Note: the PDK is modified. The flow below ran on ASAP7 with modified .lib files, in which the cells' delays, pin capacitances and power were randomly rescaled. The results are therefore not those of the original ASAP7. The other PDK files (.lef, .gds, wire RC) are unchanged.

$ cat src/rtl/axi4_lite_gpio_slave_pkg.sv
// Shared AXI4-Lite definitions: response codes, register indices and the
// byte-strobe merge helper used by the GPIO register slave.
package axi4_lite_pkg;

  typedef logic [1:0] resp_t;

  localparam resp_t RESP_OKAY   = 2'b00;
  localparam resp_t RESP_SLVERR = 2'b10;

  // Word indices of the register file (index = addr[ADDRESS_WIDTH-1:2]).
  localparam int REG_GPIO_DATA = 0;
  localparam int REG_GPIO_TRI  = 1;
  localparam int REG_SCRATCH   = 2;
  localparam int REG_ID        = 3;
  localparam int NUM_REGS      = 4;

  // Replace each byte lane of old_value whose strobe bit is set.
  function automatic logic [31:0] strb_merge(input logic [31:0] old_value,
                                             input logic [31:0] wdata,
                                             input logic [3:0]  wstrb);
    logic [31:0] merged;
    merged = old_value;
    for (int i = 0; i < 4; i++) begin
      if (wstrb[i]) begin
        merged[8*i +: 8] = wdata[8*i +: 8];
      end
    end
    return merged;
  endfunction

endpackage

$ cat src/rtl/axi4_lite_gpio_slave_if.sv
// AXI4-Lite bus bundle with master and slave views.
//
// Handshake rule for every channel (AW, W, B, AR, R): a transfer happens on
// the rising clock edge where valid and ready are both high. Once valid is
// raised its payload stays stable and valid stays high until that edge.
// The slave drives its ready signals from registers only, never
// combinationally from the master's valid.
interface axi4_lite_if #(
  parameter int ADDRESS_WIDTH = 32,
  parameter int DATA_WIDTH    = 32
) ();
  import axi4_lite_pkg::*;

  logic [ADDRESS_WIDTH-1:0]  s_axi_awaddr;
  logic                      s_axi_awvalid;
  logic                      s_axi_awready;
  logic [DATA_WIDTH-1:0]     s_axi_wdata;
  logic [DATA_WIDTH/8-1:0]   s_axi_wstrb;
  logic                      s_axi_wvalid;
  logic                      s_axi_wready;
  resp_t                     s_axi_bresp;
  logic                      s_axi_bvalid;
  logic                      s_axi_bready;
  logic [ADDRESS_WIDTH-1:0]  s_axi_araddr;
  logic                      s_axi_arvalid;
  logic                      s_axi_arready;
  logic [DATA_WIDTH-1:0]     s_axi_rdata;
  resp_t                     s_axi_rresp;
  logic                      s_axi_rvalid;
  logic                      s_axi_rready;

  modport slave (
    input  s_axi_awaddr, s_axi_awvalid, s_axi_wdata, s_axi_wstrb, s_axi_wvalid,
    input  s_axi_bready, s_axi_araddr, s_axi_arvalid, s_axi_rready,
    output s_axi_awready, s_axi_wready, s_axi_bresp, s_axi_bvalid,
    output s_axi_arready, s_axi_rdata, s_axi_rresp, s_axi_rvalid
  );

  modport master (
    output s_axi_awaddr, s_axi_awvalid, s_axi_wdata, s_axi_wstrb, s_axi_wvalid,
    output s_axi_bready, s_axi_araddr, s_axi_arvalid, s_axi_rready,
    input  s_axi_awready, s_axi_wready, s_axi_bresp, s_axi_bvalid,
    input  s_axi_arready, s_axi_rdata, s_axi_rresp, s_axi_rvalid
  );

endinterface

$ cat src/rtl/axi4_lite_gpio_slave.sv
// AXI4-Lite GPIO/scratch register slave. Four word registers (GPIO_DATA,
// GPIO_TRI, SCRATCH, read-only ID); one outstanding transaction per
// channel; byte strobes honoured; SLVERR for ID writes and out-of-range
// accesses. gpio_o/gpio_t mirror GPIO_DATA/GPIO_TRI.
module axi4_lite_gpio_slave
  import axi4_lite_pkg::*;
#(
  parameter int          DATA_WIDTH    = 32,
  parameter int          ADDRESS_WIDTH = 32,
  parameter logic [31:0] GPIO_RESET    = 32'h0000_0000,
  parameter logic [31:0] TRI_RESET     = 32'hFFFF_FFFF,
  parameter logic [31:0] ID_VALUE      = 32'h4750_494F
) (
  input  logic                  aclk,
  input  logic                  aresetn,
  axi4_lite_if.slave            s_axi,
  output logic [DATA_WIDTH-1:0] gpio_o,
  output logic [DATA_WIDTH-1:0] gpio_t
);

  // Only a 32-bit data path and at least a 16-byte address window make sense.
  if (DATA_WIDTH != 32) begin : g_bad_data_width
    $error("axi4_lite_gpio_slave: DATA_WIDTH must be 32");
  end
  if (ADDRESS_WIDTH < 4) begin : g_bad_addr_width
    $error("axi4_lite_gpio_slave: ADDRESS_WIDTH must be >= 4");
  end

  localparam logic [1:0] IDX_DATA    = 2'(REG_GPIO_DATA);
  localparam logic [1:0] IDX_TRI     = 2'(REG_GPIO_TRI);
  localparam logic [1:0] IDX_SCRATCH = 2'(REG_SCRATCH);
  localparam logic [1:0] IDX_ID      = 2'(REG_ID);

  // Register file
  logic [31:0] gpio_data;
  logic [31:0] gpio_tri;
  logic [31:0] scratch;

  // Write channel state
  logic        awready_q;
  logic        wready_q;
  logic        aw_pend;
  logic        w_pend;
  logic [1:0]  aw_idx;
  logic        aw_in_range;
  logic [31:0] w_data;
  logic [3:0]  w_strb;
  logic        bvalid_q;
  resp_t       bresp_q;

  // Read channel state
  logic        arready_q;
  logic        rvalid_q;
  logic [31:0] rdata_q;
  resp_t       rresp_q;

  // Address decode of the incoming AW/AR addresses. Byte-offset bits [1:0]
  // are ignored; any set bit above [3:2] means the word index is >= 4.
  logic [1:0] awaddr_idx;
  logic [1:0] araddr_idx;
  logic       awaddr_in_range;
  logic       araddr_in_range;
  logic       unused_addr_bits;

  assign awaddr_idx       = s_axi.s_axi_awaddr[3:2];
  assign araddr_idx       = s_axi.s_axi_araddr[3:2];
  assign unused_addr_bits = ^{s_axi.s_axi_awaddr[1:0], s_axi.s_axi_araddr[1:0]};

  if (ADDRESS_WIDTH > 4) begin : g_hi_decode
    assign awaddr_in_range = (s_axi.s_axi_awaddr[ADDRESS_WIDTH-1:4] == '0);
    assign araddr_in_range = (s_axi.s_axi_araddr[ADDRESS_WIDTH-1:4] == '0);
  end else begin : g_no_hi_decode
    assign awaddr_in_range = 1'b1;
    assign araddr_in_range = 1'b1;
  end

  // Write channel next-state terms; the ready outputs are registered from
  // the next values so they never depend combinationally on valid inputs.
  logic aw_hs;
  logic w_hs;
  logic b_hs;
  logic commit;
  logic write_legal;
  logic aw_pend_nxt;
  logic w_pend_nxt;
  logic bvalid_nxt;

  // Derive handshakes and the next pending/response flags.
  always_comb begin
    aw_hs       = s_axi.s_axi_awvalid && awready_q;
    w_hs        = s_axi.s_axi_wvalid && wready_q;
    b_hs        = bvalid_q && s_axi.s_axi_bready;
    commit      = aw_pend && w_pend;
    write_legal = aw_in_range && (aw_idx != IDX_ID);
    aw_pend_nxt = aw_pend;
    w_pend_nxt  = w_pend;
    bvalid_nxt  = bvalid_q;
    if (commit) begin
      aw_pend_nxt = 1'b0;
      w_pend_nxt  = 1'b0;
      bvalid_nxt  = 1'b1;
    end else begin
      if (aw_hs) aw_pend_nxt = 1'b1;
      if (w_hs)  w_pend_nxt  = 1'b1;
      if (b_hs)  bvalid_nxt  = 1'b0;
    end
  end

  // Write path: capture AW/W independently, commit once both are held,
  // then hold the B response until the master takes it.
  always_ff @(posedge aclk or negedge aresetn) begin
    if (!aresetn) begin
      awready_q   <= 1'b0;
      wready_q    <= 1'b0;
      aw_pend     <= 1'b0;
      w_pend      <= 1'b0;
      aw_idx      <= '0;
      aw_in_range <= 1'b0;
      w_data      <= '0;
      w_strb      <= '0;
      bvalid_q    <= 1'b0;
      bresp_q     <= RESP_OKAY;
      gpio_data   <= GPIO_RESET;
      gpio_tri    <= TRI_RESET;
      scratch     <= '0;
    end else begin
      aw_pend   <= aw_pend_nxt;
      w_pend    <= w_pend_nxt;
      bvalid_q  <= bvalid_nxt;
      awready_q <= !aw_pend_nxt && !bvalid_nxt;
      wready_q  <= !w_pend_nxt && !bvalid_nxt;
      if (aw_hs) begin
        aw_idx      <= awaddr_idx;
        aw_in_range <= awaddr_in_range;
      end
      if (w_hs) begin
        w_data <= s_axi.s_axi_wdata;
        w_strb <= s_axi.s_axi_wstrb;
      end
      if (commit) begin
        // An all-zero strobe merges nothing, so it falls out as an OKAY no-op.
        bresp_q <= write_legal ? RESP_OKAY : RESP_SLVERR;
        if (write_legal) begin
          case (aw_idx)
            IDX_DATA:    gpio_data <= strb_merge(gpio_data, w_data, w_strb);
            IDX_TRI:     gpio_tri  <= strb_merge(gpio_tri, w_data, w_strb);
            IDX_SCRATCH: scratch   <= strb_merge(scratch, w_data, w_strb);
            default:     ;
          endcase
        end
      end else if (b_hs) begin
        bresp_q <= RESP_OKAY;
      end
    end
  end

  // Read data mux; it sees the registers' current values, so a read that
  // handshakes on a commit edge returns the pre-write contents.
  logic [31:0] rd_value;
  resp_t       rd_resp;

  // Select read data and response for the presented AR address.
  always_comb begin
    rd_value = '0;
    rd_resp  = RESP_SLVERR;
    if (araddr_in_range) begin
      rd_resp = RESP_OKAY;
      case (araddr_idx)
        IDX_DATA:    rd_value = gpio_data;
        IDX_TRI:     rd_value = gpio_tri;
        IDX_SCRATCH: rd_value = scratch;
        default:     rd_value = ID_VALUE;
      endcase
    end
  end

  // Read path: one-cycle AR-to-R latency, R held until rready.
  always_ff @(posedge aclk or negedge aresetn) begin
    if (!aresetn) begin
      arready_q <= 1'b0;
      rvalid_q  <= 1'b0;
      rdata_q   <= '0;
      rresp_q   <= RESP_OKAY;
    end else if (s_axi.s_axi_arvalid && arready_q) begin
      arready_q <= 1'b0;
      rvalid_q  <= 1'b1;
      rdata_q   <= rd_value;
      rresp_q   <= rd_resp;
    end else if (rvalid_q && s_axi.s_axi_rready) begin
      arready_q <= 1'b1;
      rvalid_q  <= 1'b0;
      rdata_q   <= '0;
      rresp_q   <= RESP_OKAY;
    end else begin
      arready_q <= !rvalid_q;
    end
  end

  assign s_axi.s_axi_awready = awready_q;
  assign s_axi.s_axi_wready  = wready_q;
  assign s_axi.s_axi_bvalid  = bvalid_q;
  assign s_axi.s_axi_bresp   = bresp_q;
  assign s_axi.s_axi_arready = arready_q;
  assign s_axi.s_axi_rvalid  = rvalid_q;
  assign s_axi.s_axi_rdata   = rdata_q;
  assign s_axi.s_axi_rresp   = rresp_q;

  assign gpio_o = gpio_data;
  assign gpio_t = gpio_tri;

endmodule

$ cat src/flat_wrapper.sv
// flat-port wrapper written by rule: the top's interface ports become plain ports
module axi4_lite_gpio_slave_flat import axi4_lite_pkg::*;
#(
  parameter int          DATA_WIDTH    = 32,
  parameter int          ADDRESS_WIDTH = 32,
  parameter logic [31:0] GPIO_RESET    = 32'h0000_0000,
  parameter logic [31:0] TRI_RESET     = 32'hFFFF_FFFF,
  parameter logic [31:0] ID_VALUE      = 32'h4750_494F
)
  (aclk, aresetn, gpio_o, gpio_t, s_axi_s_axi_awaddr, s_axi_s_axi_awvalid, s_axi_s_axi_wdata, s_axi_s_axi_wstrb, s_axi_s_axi_wvalid, s_axi_s_axi_bready, s_axi_s_axi_araddr, s_axi_s_axi_arvalid, s_axi_s_axi_rready, s_axi_s_axi_awready, s_axi_s_axi_wready, s_axi_s_axi_bresp, s_axi_s_axi_bvalid, s_axi_s_axi_arready, s_axi_s_axi_rdata, s_axi_s_axi_rresp, s_axi_s_axi_rvalid);
  axi4_lite_if #(.ADDRESS_WIDTH(ADDRESS_WIDTH), .DATA_WIDTH(DATA_WIDTH)) s_axi_i ();
  input  logic aclk;
  input  logic aresetn;
  output logic [DATA_WIDTH-1:0] gpio_o;
  output logic [DATA_WIDTH-1:0] gpio_t;
  input wire logic [$bits(s_axi_i.s_axi_awaddr)-1:0] s_axi_s_axi_awaddr;
  input wire logic [$bits(s_axi_i.s_axi_awvalid)-1:0] s_axi_s_axi_awvalid;
  input wire logic [$bits(s_axi_i.s_axi_wdata)-1:0] s_axi_s_axi_wdata;
  input wire logic [$bits(s_axi_i.s_axi_wstrb)-1:0] s_axi_s_axi_wstrb;
  input wire logic [$bits(s_axi_i.s_axi_wvalid)-1:0] s_axi_s_axi_wvalid;
  input wire logic [$bits(s_axi_i.s_axi_bready)-1:0] s_axi_s_axi_bready;
  input wire logic [$bits(s_axi_i.s_axi_araddr)-1:0] s_axi_s_axi_araddr;
  input wire logic [$bits(s_axi_i.s_axi_arvalid)-1:0] s_axi_s_axi_arvalid;
  input wire logic [$bits(s_axi_i.s_axi_rready)-1:0] s_axi_s_axi_rready;
  output wire logic [$bits(s_axi_i.s_axi_awready)-1:0] s_axi_s_axi_awready;
  output wire logic [$bits(s_axi_i.s_axi_wready)-1:0] s_axi_s_axi_wready;
  output wire logic [$bits(s_axi_i.s_axi_bresp)-1:0] s_axi_s_axi_bresp;
  output wire logic [$bits(s_axi_i.s_axi_bvalid)-1:0] s_axi_s_axi_bvalid;
  output wire logic [$bits(s_axi_i.s_axi_arready)-1:0] s_axi_s_axi_arready;
  output wire logic [$bits(s_axi_i.s_axi_rdata)-1:0] s_axi_s_axi_rdata;
  output wire logic [$bits(s_axi_i.s_axi_rresp)-1:0] s_axi_s_axi_rresp;
  output wire logic [$bits(s_axi_i.s_axi_rvalid)-1:0] s_axi_s_axi_rvalid;
  assign s_axi_i.s_axi_awaddr = s_axi_s_axi_awaddr;
  assign s_axi_i.s_axi_awvalid = s_axi_s_axi_awvalid;
  assign s_axi_i.s_axi_wdata = s_axi_s_axi_wdata;
  assign s_axi_i.s_axi_wstrb = s_axi_s_axi_wstrb;
  assign s_axi_i.s_axi_wvalid = s_axi_s_axi_wvalid;
  assign s_axi_i.s_axi_bready = s_axi_s_axi_bready;
  assign s_axi_i.s_axi_araddr = s_axi_s_axi_araddr;
  assign s_axi_i.s_axi_arvalid = s_axi_s_axi_arvalid;
  assign s_axi_i.s_axi_rready = s_axi_s_axi_rready;
  assign s_axi_s_axi_awready = s_axi_i.s_axi_awready;
  assign s_axi_s_axi_wready = s_axi_i.s_axi_wready;
  assign s_axi_s_axi_bresp = s_axi_i.s_axi_bresp;
  assign s_axi_s_axi_bvalid = s_axi_i.s_axi_bvalid;
  assign s_axi_s_axi_arready = s_axi_i.s_axi_arready;
  assign s_axi_s_axi_rdata = s_axi_i.s_axi_rdata;
  assign s_axi_s_axi_rresp = s_axi_i.s_axi_rresp;
  assign s_axi_s_axi_rvalid = s_axi_i.s_axi_rvalid;
  axi4_lite_gpio_slave #(.DATA_WIDTH(DATA_WIDTH), .ADDRESS_WIDTH(ADDRESS_WIDTH), .GPIO_RESET(GPIO_RESET), .TRI_RESET(TRI_RESET), .ID_VALUE(ID_VALUE)) u_core (.aclk(aclk), .aresetn(aresetn), .s_axi(s_axi_i), .gpio_o(gpio_o), .gpio_t(gpio_t));
endmodule
$ cat config.mk
export PLATFORM = asap7
export DESIGN_NAME = axi4_lite_gpio_slave_flat
export DESIGN_NICKNAME = d
export VERILOG_FILES = /design/src/rtl/axi4_lite_gpio_slave_pkg.sv /design/src/rtl/axi4_lite_gpio_slave_if.sv /design/src/rtl/axi4_lite_gpio_slave.sv /design/src/flat_wrapper.sv
export SDC_FILE = /design/constraint.sdc
export NUM_CORES = 1
export LEC_CHECK = 0
export ABC_CLOCK_PERIOD_IN_PS = 272
export BC_NLDM_LIB_FILES = /design/modified/asap7sc7p5t_AO_RVT_FF_nldm_211120.lib /design/modified/asap7sc7p5t_INVBUF_RVT_FF_nldm_220122.lib /design/modified/asap7sc7p5t_OA_RVT_FF_nldm_211120.lib /design/modified/asap7sc7p5t_SIMPLE_RVT_FF_nldm_211120.lib /design/modified/asap7sc7p5t_SEQ_RVT_FF_nldm_220123.lib
export BUFFER_PORTS_ARGS = -buffer_cell BUFx2_ASAP7_75t_R
export CORE_MARGIN = 1
export CORE_UTILIZATION = 55
export CORNER = BC
export CTS_CLUSTER_SIZE = 16
export DETAILED_ROUTE_END_ITERATION = 7
export PLACE_DENSITY = 0.81
export SLEW_MARGIN = 20
export SYNTH_ARGS = -nofsm -noshare
export SYNTH_HDL_FRONTEND = slang
export SYNTH_SLANG_ARGS = --single-unit
$ cat constraint.sdc
# times in ps, capacitances in fF
create_clock -name aclk -period 272 [get_ports aclk]
set_input_delay 27.2 -clock aclk [delete_from_list [all_inputs] [get_ports aclk]]
set_output_delay 27.2 -clock aclk [all_outputs]
set_load 0.5 [all_outputs]
$ cat asap7_excerpts/config.mk
# From asap7/config.mk (excerpt)
# A value set with ?= is a default, which the design's own settings replace.
export DONT_USE_CELLS          = *x1p*_ASAP7* *xp*_ASAP7*
export DONT_USE_CELLS          += SDF* ICG*
export IO_PLACER_H             ?= M4
export IO_PLACER_V             ?= M5
export MIN_ROUTING_LAYER       ?= M2
export MIN_CLK_ROUTING_LAYER   ?= M4
export MAX_ROUTING_LAYER       ?= M7
$ cat asap7_excerpts/tech.lef
# From asap7/lef/asap7_tech_1x_201209.lef (excerpt)
LAYER M2
  TYPE ROUTING ;
  DIRECTION HORIZONTAL ;
  WIDTH 0.018 ;
  PITCH 0.045 0.036 ;
END M2
LAYER M3
  TYPE ROUTING ;
  DIRECTION VERTICAL ;
  PITCH 0.036 ;
  WIDTH 0.018 ;
END M3
LAYER M4
  TYPE ROUTING ;
  DIRECTION HORIZONTAL ;
  PITCH 0.048 ;
  WIDTH 0.024 ;
END M4
LAYER M5
  TYPE ROUTING ;
  DIRECTION VERTICAL ;
  PITCH 0.048 ;
  WIDTH 0.024 ;
END M5
LAYER M6
  TYPE ROUTING ;
  DIRECTION HORIZONTAL ;
  PITCH 0.064 ;
  WIDTH 0.032 ;
END M6
LAYER M7
  TYPE ROUTING ;
  DIRECTION VERTICAL ;
  PITCH 0.064 ;
  WIDTH 0.032 ;
  TYPE ROUTING ;
  DIRECTION VERTICAL ;
END M7
# From asap7/lef/asap7sc7p5t_28_R_1x_220121a.lef (excerpt)
SITE asap7sc7p5t
  CLASS CORE ;
  SIZE 0.054 BY 0.270 ;
END asap7sc7p5t
$ cat asap7_excerpts/setRC.tcl
# From asap7/setRC.tcl (excerpt)
# kohm/um and fF/um, for estimates until the routed wires are extracted.
set_layer_rc -layer M2 -resistance 4.62311E-02 -capacitance 1.84542E-01
set_layer_rc -layer M3 -resistance 3.63251E-02 -capacitance 1.53955E-01
set_layer_rc -layer M4 -resistance 2.03083E-02 -capacitance 1.89434E-01
set_layer_rc -layer M5 -resistance 1.93005E-02 -capacitance 1.71593E-01
set_layer_rc -layer M6 -resistance 1.18619E-02 -capacitance 1.76146E-01
set_layer_rc -layer M7 -resistance 1.25311E-02 -capacitance 1.47030E-01
set_wire_rc -signal -resistance 3.23151E-02 -capacitance 1.73323E-01
set_wire_rc -clock -resistance 5.13971E-02 -capacitance 1.44549E-01
$ cat asap7_excerpts/modified/cells.lib
/* modified .lib (not the original values) */
/* An excerpt, not the whole library; the values are the modified ones that the flow read. It holds,
   for a selection of cell families, the type with the most instances after synthesis of run 1. Some
   cells of the worst setup path after layout of run 1 are included. Some of that path's arcs have
   their delay table, with only the index points near the path's slews and loads. Where several
   tables fit an arc's edges, the slowest sets its delay; tables that set no delay on this path are
   left out. The other tables are samples, cut to their first index points. All files have the units
   and conditions of the first. Other cells, attributes and tables are omitted. */
/* /design/modified/asap7sc7p5t_AO_RVT_FF_nldm_211120.lib (modified) */
library (asap7sc7p5t_AO_RVT_FF_nldm_211120) {
  delay_model : table_lookup;
  capacitive_load_unit (1,ff);
  leakage_power_unit : "1pW";
  time_unit : "1ps";
  voltage_unit : "1V";
  nom_voltage : 0.77;
  lu_table_template (delay_template_7x7_x1) {
    variable_1 : input_net_transition;
    variable_2 : total_output_net_capacitance;
  }
  cell (AO21x1_ASAP7_75t_R) {
    area : 0.08748;
    leakage_power () {
      value : 130.404;
    }
    pin (Y) {
      direction : output;
      function : "(A1 * A2) + (B)";
      timing () {
        related_pin : "A1";
        timing_sense : positive_unate;
        timing_type : combinational;
        cell_rise (delay_template_7x7_x1) {
          index_1 ("5, 10");
          index_2 ("0.72, 1.44, 2.88");
          values ( \
            "18.2121, 21.5719, 27.5897", \
            "19.5089, 22.8741, 28.884" \
          );
        }
      }
    }
    pin (A1) {
      direction : input;
      capacitance : 0.483606;
    }
    pin (A2) {
      direction : input;
      capacitance : 0.494655;
    }
    pin (B) {
      direction : input;
      capacitance : 0.494881;
    }
  }
}
/* /design/modified/asap7sc7p5t_INVBUF_RVT_FF_nldm_220122.lib (modified) */
library (asap7sc7p5t_INVBUF_RVT_FF_nldm_211120) {
  lu_table_template (delay_template_7x7_x1) {
    variable_1 : input_net_transition;
    variable_2 : total_output_net_capacitance;
  }
  cell (BUFx2_ASAP7_75t_R) {
    area : 0.0729;
    leakage_power () {
      value : 74.8016;
    }
    pin (Y) {
      direction : output;
      function : "A";
    }
    pin (A) {
      direction : input;
      capacitance : 0.594353;
    }
  }
  cell (BUFx3_ASAP7_75t_R) {
    area : 0.08748;
    pin (Y) {
      direction : output;
      function : "A";
      timing () {
        related_pin : "A";
        timing_sense : positive_unate;
        timing_type : combinational;
        cell_fall (delay_template_7x7_x1) {
          index_1 ("20, 40, 80");
          index_2 ("5.76, 11.52, 23.04");
          values ( \
            "19.5003, 23.9277, 32.2837", \
            "23.9463, 28.4608, 36.8565", \
            "30.1714, 34.7918, 43.2521" \
          );
        }
      }
    }
    pin (A) {
      direction : input;
      capacitance : 0.714318;
    }
  }
  cell (INVx1_ASAP7_75t_R) {
    area : 0.04374;
    leakage_power () {
      value : 30.6592;
    }
    pin (Y) {
      direction : output;
      function : "!A";
      timing () {
        related_pin : "A";
        timing_sense : negative_unate;
        timing_type : combinational;
        cell_rise (delay_template_7x7_x1) {
          index_1 ("5, 10");
          index_2 ("0.72, 1.44, 2.88");
          values ( \
            "7.82505, 10.8004, 16.6267", \
            "10.0519, 13.3341, 19.1341" \
          );
        }
      }
    }
    pin (A) {
      direction : input;
      capacitance : 0.50595;
    }
  }
}
/* /design/modified/asap7sc7p5t_OA_RVT_FF_nldm_211120.lib (modified) */
library (asap7sc7p5t_OA_RVT_FF_nldm_211120) {
  lu_table_template (delay_template_7x7_x1) {
    variable_1 : input_net_transition;
    variable_2 : total_output_net_capacitance;
  }
  power_lut_template (power_template_7x7_x1) {
    variable_1 : input_transition_time;
    variable_2 : total_output_net_capacitance;
  }
  cell (OA21x2_ASAP7_75t_R) {
    area : 0.10206;
    leakage_power () {
      value : 143.256;
    }
    pin (Y) {
      direction : output;
      function : "(A1 * B) + (A2 * B)";
      timing () {
        related_pin : "B";
        timing_sense : positive_unate;
        timing_type : combinational;
        when : "(A1 * !A2)";
        cell_rise (delay_template_7x7_x1) {
          index_1 ("5, 10, 20, 40");
          index_2 ("1.44, 2.88");
          values ( \
            "23.1955, 26.8432", \
            "24.5083, 28.1538", \
            "27.0722, 30.7125", \
            "31.0496, 34.7849" \
          );
        }
      }
      internal_power () {
        related_pin : "B";
        when : "(!A1 * A2)";
        rise_power (power_template_7x7_x1) {
          index_1 ("5, 10, 20");
          index_2 ("1.44, 2.88, 5.76");
          values ( \
            "0.205623, 0.215139, 0.225743", \
            "0.200036, 0.20892, 0.220087", \
            "0.195532, 0.201889, 0.205805" \
          );
        }
      }
    }
    pin (A1) {
      direction : input;
      capacitance : 0.445217;
    }
    pin (A2) {
      direction : input;
      capacitance : 0.466913;
    }
    pin (B) {
      direction : input;
      capacitance : 0.458151;
    }
  }
}
/* /design/modified/asap7sc7p5t_SIMPLE_RVT_FF_nldm_211120.lib (modified) */
library (asap7sc7p5t_SIMPLE_RVT_FF_nldm_250407) {
  lu_table_template (delay_template_7x7) {
    variable_1 : input_net_transition;
    variable_2 : total_output_net_capacitance;
  }
  power_lut_template (power_template_7x7) {
    variable_1 : input_transition_time;
    variable_2 : total_output_net_capacitance;
  }
  cell (AND3x1_ASAP7_75t_R) {
    area : 0.08748;
    cell_leakage_power : 47.7169;
    leakage_power () {
      value : 47.7169;
    }
    pin (Y) {
      direction : output;
      function : "(A * B * C)";
      timing () {
        related_pin : "A";
        timing_sense : positive_unate;
        timing_type : combinational;
        cell_rise (delay_template_7x7) {
          index_1 ("5, 10");
          index_2 ("0.72, 1.44, 2.88");
          values ( \
            "25.174, 29.2654, 36.2518", \
            "27.1809, 31.2496, 38.2251" \
          );
        }
      }
    }
    pin (A) {
      direction : input;
      capacitance : 0.653322;
    }
    pin (B) {
      direction : input;
      capacitance : 0.612447;
    }
    pin (C) {
      direction : input;
      capacitance : 0.645417;
    }
  }
  cell (NAND2x1_ASAP7_75t_R) {
    area : 0.08748;
    cell_leakage_power : 93.4692;
    leakage_power () {
      value : 93.4692;
    }
    pin (Y) {
      direction : output;
      function : "(!A) + (!B)";
      timing () {
        related_pin : "B";
        timing_sense : negative_unate;
        timing_type : combinational;
        cell_rise (delay_template_7x7) {
          index_1 ("20, 40, 80");
          index_2 ("0.72, 1.44, 2.88");
          values ( \
            "10.5485, 13.482, 18.128", \
            "13.9962, 17.8395, 23.9388", \
            "19.1621, 24.2227, 32.2184" \
          );
        }
      }
      internal_power () {
        related_pin : "B";
        rise_power (power_template_7x7) {
          index_1 ("5, 10, 20");
          index_2 ("0.72, 1.44, 2.88");
          values ( \
            "0.189064, 0.206708, 0.222852", \
            "0.172438, 0.187746, 0.205551", \
            "0.16656, 0.175718, 0.188003" \
          );
        }
      }
    }
    pin (A) {
      direction : input;
      capacitance : 1.17609;
    }
    pin (B) {
      direction : input;
      capacitance : 1.1778;
    }
  }
  cell (NOR2x1_ASAP7_75t_R) {
    area : 0.08748;
    cell_leakage_power : 38.992;
    leakage_power () {
      value : 38.992;
    }
    pin (Y) {
      direction : output;
      function : "(!A * !B)";
      timing () {
        related_pin : "A";
        timing_sense : negative_unate;
        timing_type : combinational;
        cell_rise (delay_template_7x7) {
          index_1 ("5, 10");
          index_2 ("0.72, 1.44");
          values ( \
            "6.79579, 8.68784", \
            "8.01646, 9.9689" \
          );
        }
      }
    }
    pin (A) {
      direction : input;
      capacitance : 0.860658;
    }
    pin (B) {
      direction : input;
      capacitance : 0.87231;
    }
  }
  cell (OR4x1_ASAP7_75t_R) {
    area : 0.10206;
    cell_leakage_power : 106.533;
    leakage_power () {
      value : 106.533;
    }
    pin (Y) {
      direction : output;
      function : "(A) + (B) + (C) + (D)";
      timing () {
        related_pin : "D";
        timing_sense : positive_unate;
        timing_type : combinational;
        cell_fall (delay_template_7x7) {
          index_1 ("20, 40");
          index_2 ("1.44, 2.88, 5.76");
          values ( \
            "39.8607, 45.9731, 56.2541", \
            "43.0299, 49.2304, 59.5992" \
          );
        }
      }
    }
    pin (A) {
      direction : input;
      capacitance : 0.505836;
    }
    pin (B) {
      direction : input;
      capacitance : 0.472507;
    }
    pin (C) {
      direction : input;
      capacitance : 0.471497;
    }
    pin (D) {
      direction : input;
      capacitance : 0.485441;
    }
  }
  cell (TIEHIx1_ASAP7_75t_R) {
    area : 0.04374;
    cell_leakage_power : 0.795658;
    leakage_power () {
      value : 0.795658;
    }
    pin (H) {
      direction : output;
      function : "1";
    }
  }
}
/* /design/modified/asap7sc7p5t_SEQ_RVT_FF_nldm_220123.lib (modified) */
library (asap7sc7p5t_SEQ_RVT_FF_nldm_220123) {
  lu_table_template (delay_template_7x7) {
    variable_1 : input_net_transition;
    variable_2 : total_output_net_capacitance;
  }
  power_lut_template (passive_power_template_7x1) {
    variable_1 : input_transition_time;
  }
  cell (DFFASRHQNx1_ASAP7_75t_R) {
    area : 0.37908;
    leakage_power () {
      value : 224.992;
    }
    pin (QN) {
      direction : output;
      function : "IQN";
      timing () {
        related_pin : "CLK";
        timing_sense : non_unate;
        timing_type : rising_edge;
        cell_fall (delay_template_7x7) {
          index_1 ("5, 10, 20");
          index_2 ("2.88, 5.76");
          values ( \
            "48.6269, 58.6455", \
            "50.2263, 60.2419", \
            "53.1431, 63.1592" \
          );
        }
      }
    }
    pin (CLK) {
      direction : input;
      capacitance : 0.493089;
      internal_power () {
        when : "(!D * !RESETN * !SETN * !QN)";
        rise_power (passive_power_template_7x1) {
          index_1 ("5, 10, 20");
          values ( \
            "0.384675, 0.379109, 0.373718" \
          );
        }
      }
    }
    pin (D) {
      direction : input;
      capacitance : 0.61096;
    }
    pin (RESETN) {
      direction : input;
      capacitance : 0.786851;
    }
    pin (SETN) {
      direction : input;
      capacitance : 1.14117;
    }
    ff (IQN,IQNN) {
      clear : "!SETN";
      clocked_on : "CLK";
      next_state : "!D";
      preset : "!RESETN";
    }
  }
}
Results with the modified .lib:
**Cells and area after synthesis of run 1, for the excerpt's cell types**

Instances and area:

| cell | count | total area (um^2) |
|---|---|---|
| DFFASRHQNx1 | 176 | 66.718 |
| INVx1 | 139 | 6.080 |
| NAND2x1 | 117 | 10.235 |
| OA21x2 | 97 | 9.900 |
| AO21x1 | 74 | 6.474 |
| BUFx2 | 47 | 3.426 |
| AND3x1 | 37 | 3.237 |
| OR4x1 | 23 | 2.347 |
| NOR2x1 | 9 | 0.787 |
| BUFx3 | 4 | 0.350 |
| TIEHIx1 | 1 | 0.044 |
| types not in the excerpt (21) | 125 | 16.402 |
| all cells | 849 | 126.000 |

**Slew, load and delay along the final worst setup path of run 1**

Loads are pin plus wire capacitance. Wire resistance can move a delay away from a plain table lookup.

- Path type: flip-flop to flip-flop
- Clock arrival at the launching flip-flop: 56.9 ps

Arc by arc:

| cell | arc | edges | wire delay to the input (ps) | input transition (ps) | fanout | load capacitance (fF) | cell delay (ps) | arrival at the output (ps) |
|---|---|---|---|---|---|---|---|---|
| DFFASRHQNx1 | CLK->QN | rise->fall | 0.0 | 11.7 | 6 | 4.41 | 55.8 | 112.7 |
| OR3x2 | A->Y | fall->fall | 0.5 | 37.5 | 9 | 5.40 | 49.9 | 163.1 |
| OR4x1 | D->Y | fall->fall | 0.6 | 27.9 | 5 | 4.90 | 54.2 | 217.9 |
| BUFx3 | A->Y | fall->fall | 0.6 | 42.2 | 12 | 11.73 | 28.0 | 246.5 |
| NAND2x1 | B->Y | fall->rise | 1.4 | 23.3 | 1 | 0.55 | 10.4 | 258.3 |
| OA21x2 | B->Y | rise->rise | 0.0 | 14.0 | 1 | 0.83 | 24.0 | 282.3 |

- Data arrival time: 282.4 ps
- Data required time: 313.6 ps
- Slack: 31.2 ps

Results with the modified .lib:
==> impl_metrics.tcl, run 1 <==
set metrics [dict create \
    grt_setup_unrepaired "no" \
    r2r_slack_ps 31 \
    cp_num_buf_inv 1 \
    cts_buffer_depth 2 \
    syn_area_per_cell_um2 0.148 \
    synth_cell_type_count 32 \
    final_common_cell "BUFx2" \
    initialDrtViolationCount 231 \
    place_congestion 0.552 \
    wl_per_cell_um 2.09 \
    nets 1338 \
    r2r_cells 5 \
    path_depth 5 \
    ys_warn_count 1 \
    power.internal_mw 1.76 \
    placedCellCount 1299 \
    path_clk_slew_ps 14 \
    via_per_inst 6.83 \
    synthToLayoutAreaGrowth_pct 22.5 \
    p_comb_share_pct 27.7 \
    placed_area_um2 147 \
    cpPeakStageDelay_ps 56 \
    dpl_worst_slack_ps 38.6 \
    max-slew-margin-rel_pct 70.4 \
    tightest_slew_ps 94.6 \
    worstSetupPathType "register to register" \
    rr_endpoint "u_core.scratch[19]" \
    rr_startpoint "u_core.aw_in_range" \
    hpwl_mm 1.96 \
    insertion_delay_ps 58 \
    grt_pass1_wl_mm 4.51 \
    first_pass_iters 4 \
    utilization_pct 69.0 \
    hold_path_class "input pin to register" \
    ir_worst_vdd_mv 5.52 \
    fin_area_um2 154 \
    startpoint_type "register" \
    crit_fanout 12 \
    drc 0 \
    swShare_pct 33.2 \
    critical_path.slowest_cell "DFFASRHQNx1" \
    cts_buffers 17 \
    cp_data_required_time_ps 314 \
    finalNonFillerCells 1353 \
    die_h_um 17.1 \
    report.final.slew_viol_count 0 \
    critPathTopFamily "simple AND/OR/NAND/NOR gates" \
    cts_tree "built" \
    fin_crit_sh_pct 88.5 \
    drtAntennaViolNets 0 \
    clkSinkCount 176 \
    seq_power_share_pct 45.9 \
    layout_common_cells "227 x BUFx2, 176 x DFFASRHQNx1, 176 x TIEHIx1" \
    p_sw_mw 0.876 \
    nFillCells 1203 \
    placementRows 55 \
    core_um2 224 \
    synth.yosys.seq_area_share_pct 53.0 \
    status "finished, final reports clean" \
    grt_max_degree 51 \
    cts-resized-gates 0 \
    wirelength_mm 2.83 \
    final-hold-violation-count 0 \
    clkPwrFrac_pct 26.3 \
    leakage_nw 82.1 \
    drive_gt1_share_pct 35.2 \
    postLayoutSetupSlackWorst_ps 31.2 \
    crit_path_start "u_core.aw_in_range" \
    hold_ws_ps 2.07 \
    grt_pass1_vias 8700 \
    setup_violations 0 \
    numPortBuffers 205 \
    worstSetupEndpointType "register" \
    start_util_pct 56.3 \
    die_w_um 17.1 \
    powerDensity_nw_per_um2 17100 \
    syn_inst 849 \
    clock-skew-final_ps 4.27 \
    syn-cell-area_um2 126 \
    cts-root-buf "BUFx4" \
    clock.fmax_ghz 4.15 \
    min_period_ps 241 \
    overflow 0 \
    dr_total_vias 9237 \
    synth_ff_type "DFFASRHQNx1" \
    power_mw 2.64 \
    critPathArrivalTime_ps 282 \
    async_flop_share_pct 100 \
    io_pins 212 \
    maxCapViolations 0 \
    cp_cell_sequence "OR3x2 > OR4x1 > BUFx3 > NAND2x1 > OA21x2" \
    cts.htree.levels 4 \
    fin_setup_tns_ps 0 \
    diodes 0 \
    synth-seq-cells 176 \
    grtUsageTotal_pct 11.8 \
    dieArea_um2 294 \
    crit_path_end "u_core.scratch[19]" \
]
==> cell families (layout without fill, tap and decap cells) <==
group | after synthesis | in the layout | share of synthesized area, %
compound gates | 242 | 242 | 20.3
simple gates | 215 | 215 | 15.5
buf+inv | 214 | 432 | 11.2
flops | 176 | 176 | 53.0
other cells | 2 | 178 | 0.0694
==> registers in the layout, summed over array words and instances (netlist names), 2 cells and up <==
signal and count:
u_core.w_data 32, u_core.aw_idx 2, u_core.gpio_t 32, u_core.scratch 32
u_core.gpio_o 32, u_core.s_axi.s_axi_rdata 32, u_core.w_strb 4
==> Yosys cell counts, drive strengths merged, types with 9 or more instances <==
master	count	area, um^2
OA21	97	9.90
OR4	23	2.35
AO32	15	1.75
AND3	37	3.24
AO21	74	6.47
INV	143	6.33
BUF	71	7.74
OA211	19	2.22
AOI22	14	2.04
AO22	18	2.51
DFFASRHQN	176	66.7
NAND2	117	10.2
NOR2	9	0.787
AND2	17	1.49
==> repair_timing <==
item                       CTS  global route
setup endpoints to repair    0             0
setup buffers                0             0
hold endpoints to repair    40             3
hold buffers                20             3
==> metal layers <==
layer | routed length, um | track usage (%) | up-vias | part of all wire, %
M7 | 0 | 0 | - | 0
M6 | 0 | 0 | 0 | 0
M5 | 120 | 3.61 | 0 | 4.2
M4 | 367 | 3.20 | 127 | 13
M3 | 1380 | 23.4 | 762 | 49
M2 | 965 | 27.9 | 4991 | 34
M1 | - | - | 3357 | -
==> power by group through the flow <==
stage          sequential [mW]  clock, mW  combinational [mW]
3_5_place_dp              1.23          0               0.719
4_1_cts                   1.21      0.697               0.730
2_1_floorplan             1.21          0               0.540
6_report                  1.21      0.695               0.732
3_3_place_gp              1.23          0               0.709
5_1_grt                   1.22      0.728               0.775
==> layout make-up <==
type	count	area, um^2	share of cell area [%]
clock buffers	17	3.37	2.18
clock inverters	14	2.14	1.39
inverters	143	6.33	4.10
multi-input cells	457	45.1	29.2
flip-flops and latches	176	66.7	43.2
well taps	110	3.21	2.08
tie cells	178	7.79	5.04
repair buffers	258	19.7	12.7
==> worst min path at each step <==
stage                               start                end  slack, ps  cells past startpoint
floorplan                         aresetn   u_core.gpio_t[0]        0.4                      0
global placement                  aresetn   u_core.gpio_o[9]         37                      1
detailed placement                aresetn   u_core.gpio_o[9]         38                      1
CTS                 s_axi_s_axi_wdata[10]  u_core.w_data[10]        0.3                      3
global route        s_axi_s_axi_wdata[25]  u_core.w_data[25]        0.3                      3
finish              s_axi_s_axi_wdata[12]  u_core.w_data[12]          2                      3
==> worst register-to-register path, stage delays in order, from the launching register on <==
cell	delay (ps)
DFFASRHQNx1	56
OR3x2	50
OR4x1	55
BUFx3	29
NAND2x1	12
OA21x2	24
No activity file was read; power rests on OpenSTA's default activity.
==> run 2: changes to the inputs <==
--- a/config.mk
+++ b/config.mk
@@ -5,6 +5,7 @@
 export SDC_FILE = /design/constraint.sdc
 export NUM_CORES = 1
 export LEC_CHECK = 0
+export ABC_AREA = 1
 export ABC_CLOCK_PERIOD_IN_PS = 272
 export BC_NLDM_LIB_FILES = /design/modified/asap7sc7p5t_AO_RVT_FF_nldm_211120.lib /design/modified/asap7sc7p5t_INVBUF_RVT_FF_nldm_220122.lib /design/modified/asap7sc7p5t_OA_RVT_FF_nldm_211120.lib /design/modified/asap7sc7p5t_SIMPLE_RVT_FF_nldm_211120.lib /design/modified/asap7sc7p5t_SEQ_RVT_FF_nldm_220123.lib
 export BUFFER_PORTS_ARGS = -buffer_cell BUFx2_ASAP7_75t_R
Results with the modified .lib:
==> run 2 against run 1 <==
  * Die area is 6.3% higher
  * Maximum frequency is 12% higher
  * Synthesized cell count is 14% higher
  * Non-clock buffer count is 40 higher
  * Critical path type unchanged
  * Power is 15% lower
  * Sequential share of layout area is 3.8 points lower
  * Worst hold slack worse by 0.24 ps
  * Sequential power is 9.9% lower
  * Worst setup slack better by 27 ps
  * First-iteration DRC count is 30% lower
  * Critical path depth is 1 lower
  * Largest cell class unchanged
==> impl_metrics.tcl, run 2 <==
set metrics [dict create \
    setup_violations 0 \
    syn_inst 968 \
    crit_fanout 16 \
    ir_worst_vdd_mv 6.16 \
    die_h_um 17.7 \
    wl_m3_mm 1.32 \
    tightest_slew_ps 121 \
    place_congestion 0.559 \
    startpoint_type "register" \
    dieArea_um2 312 \
    initialDrtViolationCount 161 \
    synth_ff_type "DFFASRHQNx1" \
    min_period_ps 214 \
    grtUsageTotal_pct 10.9 \
    wl_m4_um 340 \
    power.internal_mw 1.47 \
    syn-cell-area_um2 135 \
    wl_m2_um 994 \
    ctsHoldBuffers 80 \
    grt_pass1_vias 8870 \
    seq_power_share_pct 48.3 \
    p_comb_share_pct 22.2 \
    core_um2 240 \
    cpPeakStageDelay_ps 65 \
    syn_area_per_cell_um2 0.140 \
    cp_cell_sequence "NAND2x1 > NOR2x2 > NAND2x2 > OA21x2" \
    drive_gt1_share_pct 29.4 \
    cp_data_required_time_ps 313 \
    powerDensity_nw_per_um2 13300 \
    dr_total_vias 9369 \
    layout_common_cells "288 x BUFx2, 212 x NOR2x1, 176 x DFFASRHQNx1, 176 x TIEHIx1, 166 x NAND2x1" \
    via_per_inst 6.05 \
    wirelength_mm 2.75 \
    io_pins 212 \
    leakage_nw 89.7 \
    synth.most_common_cell "NOR2x1" \
    grt_max_degree 44 \
    grt_pass1_wl_mm 4.45 \
    cts-resized-gates 0 \
    yosysTopAreaCell "DFFASRHQNx1" \
    start_util_pct 56.2 \
    overflow 0 \
    synthToLayoutAreaGrowth_pct 25.3 \
    worstSetupPathType "register to register" \
    synth_cell_type_count 29 \
    cts.htree.levels 4 \
    p_sw_mw 0.785 \
    fin_crit_sh_pct 78.8 \
    clock.fmax_ghz 4.67 \
    cts_setup_buffers 0 \
    maxCapViolations 0 \
    synth_top_cells_by_count "212 x NOR2x1, 176 x DFFASRHQNx1, 166 x NAND2x1" \
    insertion_delay_ps 58 \
    first_pass_iters 4 \
    critical_path.slowest_cell "DFFASRHQNx1" \
    grt_setup_unrepaired "no" \
    cts_buffer_depth 2 \
    wl_per_cell_um 1.77 \
    placementRows 57 \
    diodes 0 \
    cts-root-buf "BUFx4" \
    nets 1529 \
    swShare_pct 34.9 \
    worstSetupEndpointType "register" \
    hpwl_mm 2.01 \
    path_clk_slew_ps 12 \
    status "finished, final reports clean" \
    hold_path_class "input pin to register" \
    async_flop_share_pct 100 \
    synth-seq-cells 176 \
    critPathTopFamily "simple AND/OR/NAND/NOR gates" \
    final-hold-violation-count 0 \
    critPathArrivalTime_ps 256 \
    clkPwrFrac_pct 29.5 \
    max-slew-margin-rel_pct 62.1 \
    cts_tree "built" \
    ys_top_cells_by_area "DFFASRHQNx1 49%, NOR2x1 14%, NAND2x1 11%, AO21x1 6.6%, INVx1 4.4%" \
    yosysTopAreaCellShare_pct 49.4 \
    drtAntennaViolNets 0 \
    final_common_cell "BUFx2" \
    clkSinkCount 176 \
    drc 0 \
    cts_buffers 17 \
    cp_num_buf_inv 0 \
    report.final.slew_viol_count 0 \
    clock-skew-final_ps 4.70 \
    numPortBuffers 205 \
    synth.yosys.seq_area_share_pct 49.4 \
    nFillCells 1244 \
    fin_setup_tns_ps 0 \
    ys_warn_count 1 \
    utilization_pct 70.5 \
    die_w_um 17.7 \
]
run 2: layout make-up:
cell class	count	area (um^2)	area share, %
sequential	176	66.7	39.4
clock inverter	14	1.52	0.896
timing repair buffer	298	22.2	13.1
tie	178	7.79	4.60
multi-input combinational	599	57.1	33.7
clock buffer	17	3.37	1.99
inverter	152	7.28	4.30
tap	114	3.32	1.96
run 2: cells by family after synthesis:
kind of cell | Yosys count | synth area share [%]
simple gates | 430 | 30.3
buf+inv | 191 | 8.25
flops | 176 | 49.4
compound gates | 169 | 12.0
other cells | 2 | 0.0648
run 2: final timing paths:
check / start / endpoint / slack, ps / cells past startpoint
worst min-delay path: s_axi_s_axi_wvalid / u_core.w_pend / 2 / 4
min in group asynchronous: aresetn / u_core.gpio_t[12] / 5 / 4
max in group asynchronous: aresetn / u_core.s_axi.s_axi_rdata[12] / 176 / 6
worst max-delay path: u_core.aw_idx[0] / u_core.scratch[19] / 58 / 4
worst min register to register: u_core.aw_pend / u_core.aw_pend / 51 / 1
worst max register to register: u_core.aw_idx[0] / u_core.scratch[19] / 58 / 4
run 2: metrics by stage:
step	setup WS [ps]	cells	hold WS [ps]	total power [mW]	instance area [um^2]
final	57.7	1548	1.83	2.25	169
after global routing	52.9	1548	0.437	2.32	169
after CTS	60.0	1544	0.0532	2.25	169
after detailed placement	47.2	1433	33.1	1.58	158
after global placement	48.9	1433	33.0	1.57	158
after floorplan	78.5	1144	0.377	1.48	143
run 2: metal layers:
metal	part of all wire [%]	up-vias	track usage (%)
M1	-	3654	-
M2	36	4935	26.0
M3	48	658	21.3
M4	12	118	3.57
M5	3.3	4	2.94
M6	0	0	0
M7	0	-	0
run 2: power by group through the flow:
stage | registers, mW | clock network, mW | logic, mW
floorplan | 1.09 | 0 | 0.390
global placement | 1.10 | 0 | 0.466
detailed placement | 1.10 | 0 | 0.474
CTS | 1.09 | 0.668 | 0.498
global route | 1.10 | 0.693 | 0.531
finish | 1.09 | 0.664 | 0.500
run 2: worst min-delay path, delay by kind of cell:
kind	cells	cell delay [ps]
simple gates	1	12
buf+inv	2	21
compound gates	1	12
==> run 3: changes to the inputs <==
--- a/config.mk
+++ b/config.mk
@@ -6,7 +6,7 @@
 export NUM_CORES = 1
 export LEC_CHECK = 0
 export ABC_AREA = 1
-export ABC_CLOCK_PERIOD_IN_PS = 272
+export ABC_CLOCK_PERIOD_IN_PS = 200
 export BC_NLDM_LIB_FILES = /design/modified/asap7sc7p5t_AO_RVT_FF_nldm_211120.lib /design/modified/asap7sc7p5t_INVBUF_RVT_FF_nldm_220122.lib /design/modified/asap7sc7p5t_OA_RVT_FF_nldm_211120.lib /design/modified/asap7sc7p5t_SIMPLE_RVT_FF_nldm_211120.lib /design/modified/asap7sc7p5t_SEQ_RVT_FF_nldm_220123.lib
 export BUFFER_PORTS_ARGS = -buffer_cell BUFx2_ASAP7_75t_R
 export CORE_MARGIN = 1
==> constraint.sdc (replaced) <==
# times in ps, capacitances in fF
create_clock -name aclk -period 200 [get_ports aclk]
set_input_delay 20 -clock aclk [delete_from_list [all_inputs] [get_ports aclk]]
set_output_delay 20 -clock aclk [all_outputs]
set_load 0.5 [all_outputs]
Results with the modified .lib:
==> run 3 against run 2 <==
  * Routed wire length increased by 4.6%
  * Worst setup slack got worse by 55 ps
  * Clock skew increased by 0.095 ps
  * Maximum frequency increased by 8.5%
  * Worst hold slack got worse by 0.83 ps
  * Critical path depth increased by 1
  * Flip-flop and latch count unchanged
  * Global-route usage increased by 0.25 points
  * Clock power increased by 36%
  * Final cell count increased by 2.8%
  * Largest cell class unchanged
==> impl_metrics.tcl, run 3 (synthesis results as in run 2) <==
set metrics [dict create \
    status "finished, final reports clean" \
    nets 1573 \
    leakage_nw 93.0 \
    via_per_inst 6.14 \
    clkPwrFrac_pct 29.1 \
    numPortBuffers 205 \
    grt_max_degree 57 \
    diodes 0 \
    final-hold-violation-count 0 \
    cts-resized-gates 0 \
    overflow 0 \
    die_h_um 17.7 \
    drtAntennaViolNets 0 \
    worstSetupPathType "register to register" \
    path_clk_slew_ps 13 \
    power.internal_mw 2.03 \
    globalRoutem4Util_pct 3.97 \
    dr_total_vias 9770 \
    p_comb_share_pct 23.9 \
    drive_gt1_share_pct 31.5 \
    hold_path_class "input pin to register" \
    dpl_worst_slack_ps 0.596 \
    fin_crit_sh_pct 98.7 \
    cp_data_required_time_ps 242 \
    powerDensity_nw_per_um2 18000 \
    cts.htree.levels 4 \
    placementRows 57 \
    clock-skew-final_ps 4.79 \
    insertion_delay_ps 59 \
    fin_setup_tns_ps 0 \
    initialDrtViolationCount 218 \
    power_mw 3.11 \
    layout_common_cells "311 x BUFx2, 212 x NOR2x1, 176 x DFFASRHQNx1, 176 x TIEHIx1, 166 x NAND2x1" \
    crit_fanout 16 \
    wirelength_mm 2.87 \
    first_pass_iters 4 \
    dieArea_um2 312 \
    hpwl_mm 2.04 \
    clock.fmax_ghz 5.06 \
    cts_tree "built" \
    grt_setup_unrepaired "yes" \
    grt_pass1_wl_mm 4.55 \
    synthToLayoutAreaGrowth_pct 28.0 \
    top_usage_layer "M2" \
    ir_worst_vdd_mv 9.27 \
    critPathArrivalTime_ps 239 \
    tightest_slew_ps 85.3 \
    seq_power_share_pct 47.0 \
    startpoint_type "register" \
    worstSetupEndpointType "register" \
    place_congestion 0.564 \
    grtUsageTotal_pct 11.2 \
    max-slew-margin-rel_pct 73.4 \
    cts-root-buf "BUFx4" \
    drc 0 \
    die_w_um 17.7 \
    io_pins 212 \
    maxCapViolations 0 \
    setup_violations 0 \
    start_util_pct 56.2 \
    final_common_cell "BUFx2" \
    min_period_ps 197 \
    p_sw_mw 1.09 \
    clkSinkCount 176 \
    core_um2 240 \
    grt_pass1_vias 9032 \
    postLayoutSetupSlackWorst_ps 2.57 \
    swShare_pct 34.9 \
    nFillCells 1239 \
    use_m2_pct 25.8 \
    cts_buffer_depth 2 \
    cts_buffers 17 \
    r2r_slack_ps 3 \
    grt_use_m3_pct 22.1 \
    wl_per_cell_um 1.80 \
    report.final.slew_viol_count 0 \
]
run 3: cell types whose count changed in the layout (fill, tap and decap cells not counted), sizes merged:
cell     previous run  this run
BUF               315       359
CKINVDC             2         1
INV               164       165
run 3: metrics by stage:
stage,hold slack (ps),util [%],instance area (um^2),cells
floorplan,-6.82,-,143,1144
global placement,24.6,66.2,159,1441
detailed placement,24.2,66.2,159,1441
CTS,0.124,71.1,171,1569
global route,-0.00969,72.0,173,1592
finish,0.997,72.0,173,1592
run 3: power by group through the flow:
stage / sequential, mW / clock [mW] / combinational, mW
after global routing: 1.48 / 0.951 / 0.787
final: 1.46 / 0.906 / 0.743
after global placement: 1.49 / 0 / 0.654
after detailed placement: 1.49 / 0 / 0.665
after CTS: 1.46 / 0.911 / 0.735
after floorplan: 1.48 / 0 / 0.531
run 3: area by class of cell:
class / count / area, um^2 / share of cell area, %
inverter: 152 / 7.28 / 4.21
clock buffer: 17 / 3.37 / 1.95
clock inverter: 14 / 1.31 / 0.759
tap: 114 / 3.32 / 1.92
sequential: 176 / 66.7 / 38.6
timing repair buffer: 342 / 25.9 / 15.0
multi-input combinational: 599 / 57.1 / 33.1
tie: 178 / 7.79 / 4.50
run 3: worst max-delay path, cell delays in order, from the launching register on:
cell and delay [ps]:
DFFASRHQNx1 47, INVx4 18, NAND2x1 17, NOR2x2 22, NAND2x2 34, OA21x2 35
run 3: routing by layer:
layer,vias up,wire length (um)
M1,3742,-
M2,5180,1010
M3,721,1410
M4,127,348
M5,0,106
M6,0,0
M7,-,0
run 3: final timing paths:
path                                       startpoint  depth (start not counted)            endpoint
worst max-delay path               u_core.aw_in_range                          5  u_core.scratch[28]
worst min-delay path            s_axi_s_axi_wdata[11]                          4   u_core.w_data[11]
max in group asynchronous                     aresetn                          4    u_core.gpio_t[2]
worst min register to register          u_core.w_pend                          1       u_core.w_pend
worst max register to register     u_core.aw_in_range                          5  u_core.scratch[28]
min in group asynchronous                     aresetn                          4   u_core.w_data[23]
run 3: what timing repair did:
| action | in CTS | in global routing |
|---|---|---|
| hold buffers | 95 | 12 |
| hold endpoints to repair | 79 | 12 |
| setup endpoints to repair | 8 | 20 |
| pin swaps | 0 | 2 |
| setup buffers | 2 | 11 |
